--- src/rtl/xnor_correlator.sv ---
// xnor_correlator: serial bit-pattern correlator for sync-word/preamble detection.
//
// Serial bits shift into a WIDTH-bit window (oldest bit at window[WIDTH-1],
// so the reference pattern is sent MSB first). The window is XNOR-compared
// against a loadable pattern. The number of agreeing bits is registered as
// 'score' one cycle after each accepted bit, once the window is full.
//
// Optional build macro XNOR_CORR_MASK_EN adds a mask register. It is loaded
// from mask_data on pat_load and resets to all ones. Masked-off (0) bit
// positions always count as agreeing.
//
// Ports:
//   clk, rst_n      clock, asynchronous active-low reset
//   clear           synchronous clear of window, fill, pipeline, match counter
//   pat_load        load pat_data (and mask_data when enabled)
//   pat_data        reference pattern
//   mask_data       compare mask (XNOR_CORR_MASK_EN only)
//   bit_in          serial data bit, qualified by bit_valid
//   armed           window holds WIDTH valid bits since reset/clear
//   score           agreeing-bit count for the last scored window
//   score_valid     one-cycle pulse, score/match valid
//   match           score >= THRESH, qualified by score_valid
//   match_count     saturating count of match pulses

module xnor_corr_lane (
    input  logic w,
    input  logic p,
    input  logic m,
    output logic agree
);
    // A masked-off position is a don't-care and always agrees.
    assign agree = ~(w ^ p) | ~m;
endmodule

module xnor_correlator #(
    parameter int               WIDTH         = 8,
    parameter int               THRESH        = 8,
    parameter int               CNT_W         = 8,
    parameter logic [WIDTH-1:0] RESET_PATTERN = '0,
    localparam int              SW            = $clog2(WIDTH + 1)
) (
    input  logic             clk,
    input  logic             rst_n,
    input  logic             clear,
    input  logic             pat_load,
    input  logic [WIDTH-1:0] pat_data,
`ifdef XNOR_CORR_MASK_EN
    input  logic [WIDTH-1:0] mask_data,
`endif
    input  logic             bit_in,
    input  logic             bit_valid,
    output logic             armed,
    output logic [SW-1:0]    score,
    output logic             score_valid,
    output logic             match,
    output logic [CNT_W-1:0] match_count
);
    localparam int STAGES = 2;

    logic [WIDTH-1:0]  window_q;
    logic [WIDTH-1:0]  pattern_q;
    logic [WIDTH-1:0]  mask_w;
    logic [WIDTH-1:0]  agree;
    logic [SW-1:0]     fill_q;
    logic [SW-1:0]     fill_nxt;
    logic [SW-1:0]     pop;
    logic              accept;
    logic              full_nxt;
    logic              hit;
    logic              fire;
    // [1]: a bit was accepted into a full window (score due next edge)
    // [2]: score/match registered this cycle
    logic [STAGES:1]   vld_pipe;

    assign accept   = bit_valid & ~clear;
    assign full_nxt = (fill_nxt == SW'(WIDTH));

    always_comb begin
        fill_nxt = fill_q;
        if (clear)
            fill_nxt = '0;
        else if (bit_valid && fill_q != SW'(WIDTH))
            fill_nxt = fill_q + 1'b1;
    end

`ifdef XNOR_CORR_MASK_EN
    logic [WIDTH-1:0] mask_q;

    always_ff @(posedge clk or negedge rst_n) begin
        if (!rst_n)
            mask_q <= '1;
        else if (pat_load)
            mask_q <= mask_data;
    end

    assign mask_w = mask_q;
`else
    assign mask_w = '1;
`endif

    for (genvar g = 0; g < WIDTH; g++) begin : g_lane
        xnor_corr_lane u_lane (
            .w     (window_q[g]),
            .p     (pattern_q[g]),
            .m     (mask_w[g]),
            .agree (agree[g])
        );
    end

    always_comb begin
        pop = '0;
        for (int i = 0; i < WIDTH; i++)
            pop = pop + SW'(agree[i]);
    end

    assign hit  = (pop >= SW'(THRESH));
    // A clear in the scoring cycle kills the in-flight result.
    assign fire = vld_pipe[1] & ~clear;

    always_ff @(posedge clk or negedge rst_n) begin
        if (!rst_n) begin
            window_q    <= '0;
            fill_q      <= '0;
            armed       <= 1'b0;
            pattern_q   <= RESET_PATTERN;
            vld_pipe    <= '0;
            score       <= '0;
            match       <= 1'b0;
            match_count <= '0;
        end else begin
            if (clear)
                window_q <= '0;
            else if (bit_valid)
                window_q <= {window_q[WIDTH-2:0], bit_in};

            fill_q <= fill_nxt;
            armed  <= full_nxt;

            if (pat_load)
                pattern_q <= pat_data;

            vld_pipe[1] <= accept & full_nxt;
            vld_pipe[2] <= fire;

            // Score holds its last value between pulses.
            if (fire)
                score <= pop;
            match <= fire & hit;

            if (clear)
                match_count <= '0;
            else if (fire && hit && match_count != '1)
                match_count <= match_count + 1'b1;
        end
    end

    assign score_valid = vld_pipe[2];

endmodule
--- config.mk ---
export PLATFORM = asap7
export DESIGN_NAME = xnor_correlator
export DESIGN_NICKNAME = d
export VERILOG_FILES = /design/src/rtl/xnor_correlator.sv
export SDC_FILE = /design/constraint.sdc
export NUM_CORES = 1
export LEC_CHECK = 0
export ABC_AREA = 1
export BUFFER_PORTS_ARGS = -buffer_cell BUFx2_ASAP7_75t_R
export CAP_MARGIN = 10
export CORE_AREA = 2.5 2.5 12.4 13.6
export CORNER = WC
export DETAILED_ROUTE_END_ITERATION = 8
export DIE_AREA = 0 0 14.9 16.1
export GPL_TIMING_DRIVEN = 0
export SLEW_MARGIN = 25
export SYNTH_ARGS = -nofsm -noshare
export SYNTH_HDL_FRONTEND = slang
export SYNTH_HIERARCHICAL = 1
export SYNTH_MINIMUM_KEEP_SIZE = 0
export SYNTH_SLANG_ARGS = --single-unit
export TNS_END_PERCENT = 1
--- constraint.sdc ---
# times in ps, capacitances in fF
create_clock -name clk -period 810 [get_ports clk]
set_input_delay 243 -clock clk [delete_from_list [all_inputs] [get_ports clk]]
set_output_delay 243 -clock clk [all_outputs]
set_load 2 [all_outputs]
## After elaboration in Yosys (flattened, before gate mapping)

Cells that the tools add are included.

| storage, ports and cells | value |
|---|---|
| bits in registers | 36 |
| input port bits | 14 |
| word-level logic and storage cells | 53 |

| cells by class | value |
|---|---|
| add/subtract/negate cells | 9 |
| order comparisons | 1 |
| equal/unequal tests | 3 |
| multiplexer cells | 6 |
| bitwise logic cells | 21 |
| reduce and logical (&&, ||, !) cells | 5 |

Operators by type and width:

| kind | count |
|---|---|
| 2-to-1 mux 8 bit | 4 |
| adder 4 x 1 -> 4 bit | 4 |
| NOT 1 bit | 9 |
| adder 8 x 1 -> 8 bit, second input constant | 1 |
| 2-to-1 mux 4 bit | 2 |
| != test 8 bit, second input constant | 1 |
| bitwise XOR 1 bit | 8 |
| adder 3 x 1 -> 4 bit | 1 |
| adder 4 x 1 -> 4 bit, second input constant | 1 |
| AND 1 bit | 4 |
| equality test 4 bit, second input constant | 1 |
| greater-or-equal comparator 4 bit, second input constant | 1 |
| != test 4 bit, second input constant | 1 |
| nonzero test 2 bit | 2 |
| adder 2 x 1 -> 3 bit | 1 |
| logical AND 1 bit | 3 |
| adder 1 x 1 -> 2 bit | 1 |

## Depth between registers and ports, before layout

Gate-level depths: netlist of the first run.

| depth | value |
|---|---|
| depth after elaboration | 14 |
| depth in mapped cells | 16 |
| gate-level depth less buffers | 15 |

## By module

The synthesis of the first run kept the hierarchy.

Modules (own cells, without submodules):

| module | times used | cells an instance | area each (µm²) | sequential area each (µm²) |
|---|---|---|---|---|
| xnor_correlator | 1 | 191 | 28.300 | 13.647 |
| xnor_corr_lane | 8 | 4 | 0.394 | 0.000 |

## Least setup slack after synthesis of the first run

Ideal clock, no wire load.

| path | value |
|---|---|
| path type | register -> register |
| start point | register pattern_q[1] |
| end point | register match_count[0] |
| arrival time | 681.5 ps |
| required time | 773.5 ps |
| setup slack | 92.0 ps |
| stages on the path, launching flop included | 14 |
| period minus slack after synthesis | 718.0 ps |
| cells stage by stage | DFFASRHQNx1 > INVx1 > OR2x2 > NAND2x2 > INVx1 > FAx1 > FAx1 > INVx1 > FAx1 > NOR2x2 > NAND3x2 > NOR2x2 > XOR2x1 > NOR2x2 |

| on the way | value |
|---|---|
| cells in the longest elaborated chain, start to end | 13 |

Ends and longest elaborated chain:

| what | line | text |
|---|---|---|
| from (decl) | 61 | `logic [WIDTH-1:0] pattern_q;` |
| from (signal assigned) | 140 | `pattern_q <= pat_data;` |
| bitwise XOR 1 bit | 32 | `assign agree = ~(w ^ p) \| ~m;` |
| NOT 1 bit | 32 |  |
| net agree[1] | 63 | `logic [WIDTH-1:0] agree;` |
| adder 1 x 1 -> 2 bit | 113 | `pop = pop + SW'(agree[i]);` |
| adder 2 x 1 -> 3 bit | 113 |  |
| adder 3 x 1 -> 4 bit | 113 |  |
| adder 4 x 1 -> 4 bit (4 in series) | 113 |  |
| greater-or-equal comparator 4 bit | 116 | `assign hit = (pop >= SW'(THRESH));` |
| logical AND 1 bit (2 in series) | 152 | `else if (fire && hit && match_count != '1)` |
| nonzero test 2 bit (no source line) | - |  |
| to (signal assigned) | 153 | `match_count <= match_count + 1'b1;` |
| to (decl) | 56 | `output logic [CNT_W-1:0] match_count` |

The timed path passes the listed nets, and every way through them passes these cells.
A chain may end at the register's enable or synchronous reset.

## Worst setup path in the final report of the first run

| path | value |
|---|---|
| start point | register pattern_q[1] |
| end point | register score[2] |

| on the way | value |
|---|---|
| cells in the longest elaborated chain, start to end | 9 |

Ends and longest elaborated chain:

| what | line | text |
|---|---|---|
| bitwise XOR 1 bit | 32 |  |
| NOT 1 bit | 32 |  |
| net agree[1] | 63 |  |
| adder 1 x 1 -> 2 bit | 113 |  |
| adder 2 x 1 -> 3 bit | 113 |  |
| adder 3 x 1 -> 4 bit | 113 |  |
| adder 4 x 1 -> 4 bit (4 in series) | 113 |  |
| to (signal assigned) | 147 | `score <= pop;` |
| to (decl) | 53 | `output logic [SW-1:0] score,` |

The timed path passes the listed nets, and every way through them passes these cells.

==> metrics.yaml, run 1 <==
worst_setup_path:
  reg2reg_to: "score[2]"
  r2r_cells: 16
  ff2ff_setup_slack_ps: 55
  crit_path_start_kind: "flop"
  worstSetupPathType: "flop to flop"
  endpoint_kind: "flop"
  critPathLaunch: "pattern_q[1]"
  worst-path-max-fanout: 3
  cp.required_ps: 864
  arrival_ps: 809
  crit_end: "score[2]"
  r2r-start: "pattern_q[1]"
power_and_ir_drop:
  peakVddDrop_mv: 0.592
  p_int_w: 0.0000504
  leakage_nw: 352
  netSwitchingFraction: 0.347
  comb_power_share: 0.273
  switchingPower_w: 0.0000270
  p_per_area_mw_per_mm2: 1990
  p_seq_frac: 0.379
  clkPwrFrac: 0.349
clock_network:
  cts_buffer_depth: 2
  clkSinkCount: 36
  cts_hold_buf: 0
  clk_pin_slew_worst_paths_ps: 35
  htreeDepth: 2
  post_cts_resized: 0
  cts_root_buffer: "BUFx4"
  numCtsBuffers: 5
  cts_tree: "built"
  cts_setup_buffers: 0
  clock_latency_ps: 81
final_layout:
  antenna_cells: 0
  fill_cells: 558
  nets: 321
  drive_gt1_frac: 0.266
  instances_no_fill: 384
  syn_to_final_growth_pct: 24.2
  design_area_um2: 39.0
die:
  die-width_um: 14.9
  fp.dieArea_um2: 240
  ios: 29
  num_rows: 40
  initial_core_util: 0.296
  core_um2: 106
  die_y_um: 16.1
placement:
  place.gp.congestion: 0.487
  dp_slack_ps: 21.2
  hpwl_um: 422
  dp_cells: 375
  port_buffers: 26
  placed_area_um2: 38.1
sta:
  skew_ps: 5.44
  finalWorstSetupSlack_ps: 54.9
  fin_crit_ps: 755
  setup_viol: 0
  setup_tns_ps: 0
  rsz0062_at_grt: "false"
  hold_viol_final: 0
  max_freq_ghz: 1.32
  finalCritPeriodShare: 0.932
  slew_headroom: 0.656
  worstMarginPinSlew_ps: 110
  slew_viol_final: 0
  hold_ws_ps: 81.5
grt:
  grt_util_all_layers: 0.0269
  grt_pass1_wl_um: 855
  grt_pass1_vias: 1829
  grt.overflow.total: 0
  grt_max_degree: 15
routing:
  drt_pass1_iterations: 2
  drc: 0
  wl_per_cell_um: 1.28
  drtIter0Drc: 44
  detail_route.vias_per_cell: 4.86
  ant_nets: 0
  via_count: 1868
  finalWirelength_um: 493
synthesis:
  yosysTopAreaCell: "DFFASRHQNx1"
  synth_area_leaders: "DFFASRHQNx1, INVx1, AOI21x1"
  yosysSeqAreaShare: 0.434
  synth_cells: 223
  synth-seq-cells: 36
  synth_top_area_share: 0.434
  synthDistinctLibCells: 28
  avgSynthCellArea_um2: 0.141
  syn_area_um2: 31.4
  ys_warn_count: 40
min_path:
  hp-class: "flop to flop"
outcome:
  status: "finished, final reports clean"
job:
  max_cap_violations: 0
worst min-delay path by stage:
| stage | from | to | slack (ps) | depth (start not counted) |
|---|---|---|---|---|
| 4_1_cts | score[1] | score[1] | 83 | 1 |
| 2_1_floorplan | score[1] | score[1] | 79 | 1 |
| 6_report | score[1] | score[1] | 82 | 1 |
| 5_1_grt | score[1] | score[1] | 85 | 1 |
| 3_5_place_dp | score[1] | score[1] | 83 | 1 |
| 3_3_place_gp | score[1] | score[1] | 83 | 1 |
placed cells by master (no fill, tap or decap):
cell / instances
INVx4: 2
OAI21x1: 12
BUFx3: 2
NOR2x1: 19
NAND3x1: 4
NAND2x1: 10
INVx2: 5
BUFx4: 5
XOR2x2: 3
NAND2x2: 9
INVx1: 52
OR3x1: 1
XOR2x1: 1
AO22x1: 8
BUFx10: 2
BUFx12f: 1
AO21x1: 10
BUFx8: 1
OR2x2: 8
AND2x2: 3
AND2x4: 1
FAx1: 4
BUFx2: 30
OA21x2: 2
AND3x1: 2
AOI21x1: 16
NOR2x2: 4
DFFASRHQNx1: 36
NAND3x2: 2
TIEHIx1: 44
NOR3x1: 4
BUFx6f: 1
power by group through the flow:
stage               combinational, W  sequential [W]  clock (W)
floorplan                  0.0000166       0.0000300          0
global placement           0.0000198       0.0000302          0
detailed placement         0.0000206       0.0000302          0
CTS                        0.0000206       0.0000294  0.0000280
global route               0.0000227       0.0000295  0.0000293
finish                     0.0000212       0.0000294  0.0000271
registers in the layout (all words and copies together) (netlist names):
name	count
pattern_q	8
armed	1
window_q	8
score	4
vld_pipe	2
match	1
match_count	8
fill_q	4
Yosys cell counts, drive strengths merged:
cell type / count
DFFASRHQN: 36
OR2: 8
AO21: 10
NAND3: 6
XOR2: 4
NOR3: 4
BUF: 5
AND2: 4
AOI21: 16
OAI21: 12
NAND2: 19
INV: 58
AND3: 2
TIEHI: 1
FA: 4
NOR2: 23
OR3: 1
OA21: 2
AO22: 8
worst max-delay path, cell delays in order (launching register included):
cell and delay [ps]:
DFFASRHQNx1 97, INVx1 25, OR2x2 42, NAND2x2 17, INVx1 18, FAx1 111, FAx1 80, INVx1 31
FAx1 29, INVx1 34, FAx1 65, INVx1 28, AND2x2 39, AND3x1 24, BUFx2 33, AOI21x1 19
OA21x2 33
per-stage QoR:
| step | total power (W) | util |
|---|---|---|
| 2_1_floorplan | 0.0000466 | - |
| 3_3_place_gp | 0.0000499 | 0.354 |
| 3_5_place_dp | 0.0000507 | 0.359 |
| 4_1_cts | 0.0000780 | 0.367 |
| 5_1_grt | 0.0000816 | 0.368 |
| 6_report | 0.0000777 | 0.368 |
area by class of cell:
cell class              count  area (um2)  share of cell area
clock inverters             1      0.0875             0.00224
plain buffers               5       0.569              0.0146
repair buffers             30        2.54              0.0650
well taps                  80        2.33              0.0597
multi-input cells         123        14.5               0.372
inverters                  58        2.65              0.0680
flip-flops and latches     36        13.6               0.350
clock buffers               7       0.758              0.0194
tie cells                  44        1.92              0.0493
kinds of logic after synthesis:
group / count (synthesis) / synth area share
flip-flops: 36 / 0.434
AO/OA/AOI/OAI: 48 / 0.172
adder cells (fa/ha/maj): 4 / 0.0260
AND/OR/NAND/NOR: 67 / 0.244
buffers and inverters: 63 / 0.102
other: 1 / 0.00139
XOR/XNOR: 4 / 0.0209
metal layers:
| layer | wire [um] | vias up | track usage |
|---|---|---|---|
| M1 | - | 780 | - |
| M2 | 215 | 1014 | 0.0607 |
| M3 | 213 | 58 | 0.0471 |
| M4 | 42 | 16 | 0.0150 |
| M5 | 20 | 0 | 0.00974 |
| M6 | 0 | 0 | 0 |
| M7 | 0 | - | 0 |
(Power assumes the default switching activity.)
==> run 2, diff against run 1 <==
CORE_AREA = 2.5 2.5 9.7 10.6   (was 2.5 2.5 12.4 13.6)
DIE_AREA = 0 0 12.2 13.1   (was 0 0 14.9 16.1)
HOLD_SLACK_MARGIN = 15.0   (was default)
PLACE_DENSITY = 0.79   (was default)
==> run 2 against run 1 <==
Effect of this change: first-iteration DRC count down 52%; total power decreased by 5.4%; wire length shrank 8.1%; via count is 0.86% lower; largest power group unchanged; critical endpoint unchanged; cell area decreased by 3.4%; core utilization is 31 points higher.
==> metrics.yaml, run 2 (synthesis gave the netlist of run 1 again) <==
power_and_ir_drop:
  p_per_area_mw_per_mm2: 1950
  fin_total_pwr_w: 0.0000735
  peakVddDrop_mv: 0.531
  clkPwrFrac: 0.322
  switchingPower_w: 0.0000265
  comb_power_share: 0.279
  leakage_nw: 338
  netSwitchingFraction: 0.360
  p_seq_frac: 0.398
  p_int_w: 0.0000467
routing:
  wl_m2_um: 173
  ant_nets: 0
  drtIter0Drc: 21
  drt_pass1_iterations: 4
  dr_wl_m4_um: 46
  drc: 0
  finalWirelength_um: 453
  via_count: 1852
  detail_route.vias_per_cell: 5.16
  wl_per_cell_um: 1.26
  wl_m3_um: 211
clock_network:
  htreeDepth: 2
  post_cts_resized: 0
  cts_tree: "built"
  cts_root_buffer: "BUFx2"
  cts_buffer_depth: 2
  clk_pin_slew_worst_paths_ps: 48
  clock_latency_ps: 79
  numCtsBuffers: 5
  clkSinkCount: 36
final_layout:
  nets: 318
  mostFrequentLayoutCells: "INVx1, TIEHIx1, DFFASRHQNx1"
  syn_to_final_growth_pct: 20.0
  layout_commonest_cell: "INVx1"
  drive_gt1_frac: 0.259
  design_area_um2: 37.7
  antenna_cells: 0
  top_regs: "match_count: 8 flops, pattern_q: 8 flops, window_q: 8 flops"
worst_setup_path:
  worst-path-max-fanout: 3
  cp.required_ps: 860
  r2r_cells: 16
  crit_path_start_kind: "flop"
  critPathLaunch: "pattern_q[1]"
  r2r-start: "pattern_q[1]"
  reg2reg_to: "score[2]"
  arrival_ps: 801
  endpoint_kind: "flop"
  worstSetupPathType: "flop to flop"
  ff2ff_setup_slack_ps: 59
die:
  num_rows: 29
  die_y_um: 13.1
  core_um2: 55.8
  initial_core_util: 0.563
  die-width_um: 12.2
  ios: 29
  fp.dieArea_um2: 160
grt:
  grt_pass1_vias: 1856
  grt.overflow.total: 0
  grt_util_all_layers: 0.0382
  grt_pass1_wl_um: 809
  grt_max_degree: 37
sta:
  setup_viol: 0
  slew_headroom: 0.483
  hold_viol_final: 0
  rsz0062_at_grt: "false"
  hold_ws_ps: 80.5
  fin_crit_ps: 751
  worstMarginPinSlew_ps: 165
  skew_ps: 8.53
  setup_tns_ps: 0
  finalCritPeriodShare: 0.928
  slew_viol_final: 0
  max_freq_ghz: 1.33
placement:
  place.gp.congestion: 0.508
  port_buffers: 26
  hpwl_um: 375
  placed_area_um2: 36.9
min_path:
  worstHoldStart: "score[1]"
  hold_end: "score[1]"
  holdPathStages: 1
  hp-class: "flop to flop"
outcome:
  status: "finished, final reports clean"
job:
  max_cap_violations: 0
run 2: cell count changes in the layout (fill, tap and decap cells not counted), sizes merged:
| cell | previous run | this run |
|---|---|---|
| BUF | 42 | 39 |
run 2: final cells by class:
cell class / count / area [um2]
Tap cell: 58 / 1.69
Sequential cell: 36 / 13.6
Multi-Input combinational cell: 123 / 14.5
Fill cell: 311 / 18.1
Clock inverter: 1 / 0.0729
Inverter: 58 / 2.65
Buffer: 5 / 0.569
Timing Repair Buffer: 27 / 2.00
Clock buffer: 7 / 0.642
Tie cell: 44 / 1.92
run 2: what timing repair did:
item                                    4_1_cts  5_1_grt
setup buffers                                 0        1
hold buffers                                  0        0
endpoints found under the setup margin        0        8
run 2: how the worst max path moves through the flow:
stage,end,slack (ps),cells after the start
after floorplan,match_count[0],92,13
after global placement,match_count[4],33,14
after detailed placement,match_count[4],34,14
after CTS,match_count[4],22,14
after global routing,score[2],10,16
final,score[2],59,16
run 2: routing by layer:
layer,vias up,share of wire,GRT usage
M1,772,-,-
M2,1007,0.38,0.0791
M3,57,0.47,0.0727
M4,16,0.10,0.0206
M5,0,0.046,0.0148
M6,0,0,0
M7,-,0,0
run 2: power by group through the flow:
stage / combinational (W) / sequential [W] / clock (W)
6_report: 0.0000205 / 0.0000293 / 0.0000237
5_1_grt: 0.0000219 / 0.0000294 / 0.0000256
4_1_cts: 0.0000199 / 0.0000293 / 0.0000242
3_5_place_dp: 0.0000198 / 0.0000302 / 0
3_3_place_gp: 0.0000196 / 0.0000302 / 0
2_1_floorplan: 0.0000166 / 0.0000300 / 0
run 2: worst max-delay path: stages (launching register included):
cell and delay (ps):
DFFASRHQNx1 100, INVx1 25, OR2x2 42, NAND2x2 17
INVx1 19, FAx1 108, FAx1 78, INVx1 31
FAx1 30, INVx1 34, FAx1 64, INVx1 27
AND2x2 39, AND3x1 24, BUFx2 33, AOI21x1 18
OA21x2 34
run 2: metrics by stage:
step,utilization,std cells,setup WS (ps)
floorplan,-,266,92.0
global placement,0.661,350,33.2
detailed placement,0.661,350,33.9
CTS,0.674,358,22.1
global route,0.676,359,10.2
finish,0.676,359,58.7
==> run 3, diff against run 2 <==
ABC_CLOCK_PERIOD_IN_PS = 810   (was default)
PLACE_DENSITY = 0.87   (was 0.79)
==> run 3 against run 2 <==
Effect of this change: global-route usage increased by 0.18 points; clock-buffer cell count fell by 2; first-iteration DRC count rose by 130%; die area stayed put; register-to-register slack lost 8 ps; wire length is 6.4% higher; sequential share of layout area is 0.34 points higher; cell area down 0.93%; final cell count down 0.84%; core utilization down 0.63 points; sequential cell count unchanged; combinational power about the same; highest routed layer unchanged.
==> metrics.yaml, run 3 (synthesis gave the netlist of run 1 again) <==
clock_network:
  post_cts_resized: 0
  clkSinkCount: 36
  clk_pin_slew_worst_paths_ps: 44
  cts_buffer_depth: 2
  cts_tree: "built"
  clock_latency_ps: 76
  cts_root_buffer: "BUFx2"
  htreeDepth: 2
  numCtsBuffers: 5
min_path:
  hp-class: "flop to flop"
  worstHoldStart: "score[1]"
  hold_end: "score[1]"
  holdPathStages: 1
placement:
  place.gp.congestion: 0.515
  port_buffers: 26
  dp_cells: 350
  hpwl_um: 398
sta:
  setup_tns_ps: 0
  finalCritPeriodShare: 0.937
  hold_viol_final: 0
  slew_viol_final: 0
  rsz0062_at_grt: "false"
  worstMarginPinSlew_ps: 166
  fin_crit_ps: 759
  setup_viol: 0
  max_freq_ghz: 1.32
  slew_headroom: 0.482
  skew_ps: 6.38
routing:
  ant_nets: 0
  detail_route.vias_per_cell: 5.23
  wl_per_cell_um: 1.35
  finalWirelength_um: 482
  drtIter0Drc: 48
  drc: 0
  via_count: 1861
  drt_pass1_iterations: 4
die:
  ios: 29
  fp.dieArea_um2: 160
  initial_core_util: 0.563
  core_um2: 55.8
  die-width_um: 12.2
  die_y_um: 13.1
  num_rows: 29
worst_setup_path:
  worst-path-max-fanout: 3
  cp.required_ps: 858
  crit_path_start_kind: "flop"
  critPathLaunch: "pattern_q[1]"
  endpoint_kind: "flop"
  reg2reg_to: "score[2]"
  ff2ff_setup_slack_ps: 51
  r2r-start: "pattern_q[1]"
  arrival_ps: 807
  r2r_cells: 16
  worstSetupPathType: "flop to flop"
power_and_ir_drop:
  netSwitchingFraction: 0.376
  p_seq_frac: 0.440
  p_int_w: 0.0000413
  comb_power_share: 0.310
  switchingPower_w: 0.0000251
  leakage_nw: 332
  p_per_area_mw_per_mm2: 1790
  fin_total_pwr_w: 0.0000667
  clkPwrFrac: 0.251
  peakVddDrop_mv: 0.517
final_layout:
  nets: 318
  top_regs: "match_count: 8 flops, pattern_q: 8 flops, window_q: 8 flops"
  mostFrequentLayoutCells: "INVx1, TIEHIx1, DFFASRHQNx1"
  fin_util: 0.670
  syn_to_final_growth_pct: 18.9
  fill_cells: 296
  instances_no_fill: 356
  layout_commonest_cell: "INVx1"
  antenna_cells: 0
  drive_gt1_frac: 0.252
grt:
  grt.overflow.total: 0
  grt_util_all_layers: 0.0400
  grt_pass1_wl_um: 836
  grt_max_degree: 37
  grt_pass1_vias: 1879
job:
  max_cap_violations: 0
outcome:
  status: "finished, final reports clean"
-- run 3: layout make-up --
class	count	area [um2]	area share
Timing Repair Buffer	27	2.00	0.0534
Tie cell	44	1.92	0.0515
Sequential cell	36	13.6	0.365
Tap cell	58	1.69	0.0452
Clock buffer	5	0.365	0.00975
Buffer	5	0.569	0.0152
Inverter	58	2.65	0.0710
Multi-Input combinational cell	123	14.5	0.389
-- run 3: how the worst max path moves through the flow --
| stage | endpoint |
|---|---|
| finish | score[2] |
| global placement | match_count[4] |
| CTS | match_count[4] |
| detailed placement | match_count[4] |
| floorplan | match_count[0] |
| global route | score[2] |
-- run 3: routing by layer --
metal / share of wire / vias to the layer above / GRT usage / routed length, um
M3: 0.48 / 67 / 0.0799 / 231
M1: - / 768 / - / -
M4: 0.075 / 14 / 0.0183 / 36
M5: 0.039 / 0 / 0.0150 / 19
M2: 0.40 / 1012 / 0.0821 / 193
M6: 0 / 0 / 0 / 0
M7: 0 / - / 0 / 0
-- run 3: what timing repair did --
action,4_1_cts,5_1_grt
hold buffers,0,0
setup endpoints to repair,0,8
endpoints found under the hold margin,0,0
setup buffers,0,1
-- run 3: metrics by stage --
stage / instance area [um2] / worst slack (ps) / hold slack [ps]
2_1_floorplan: 33.3 / 92.0 / 79.0
3_3_place_gp: 36.9 / 33.7 / 82.2
3_5_place_dp: 36.9 / 32.1 / 83.0
4_1_cts: 37.3 / 26.8 / 82.1
5_1_grt: 37.4 / 6.13 / 88.6
6_report: 37.4 / 51.1 / 81.0
-- run 3: power by group through the flow --
stage               Clock [W]  Combinational [W]  Sequential, W
finish              0.0000167          0.0000207      0.0000293
global route        0.0000184          0.0000220      0.0000295
CTS                 0.0000173          0.0000199      0.0000294
detailed placement          0          0.0000199      0.0000302
global placement            0          0.0000196      0.0000302
floorplan                   0          0.0000166      0.0000300
-- run 3: worst max-delay path: stages, from the launching register on --
cell,delay [ps]
DFFASRHQNx1,99
INVx1,25
OR2x2,42
NAND2x2,17
INVx1,18
FAx1,112
FAx1,77
INVx1,31
FAx1,29
INVx1,35
FAx1,68
INVx1,29
AND2x2,40
AND3x1,24
BUFx2,33
AOI21x1,19
OA21x2,34
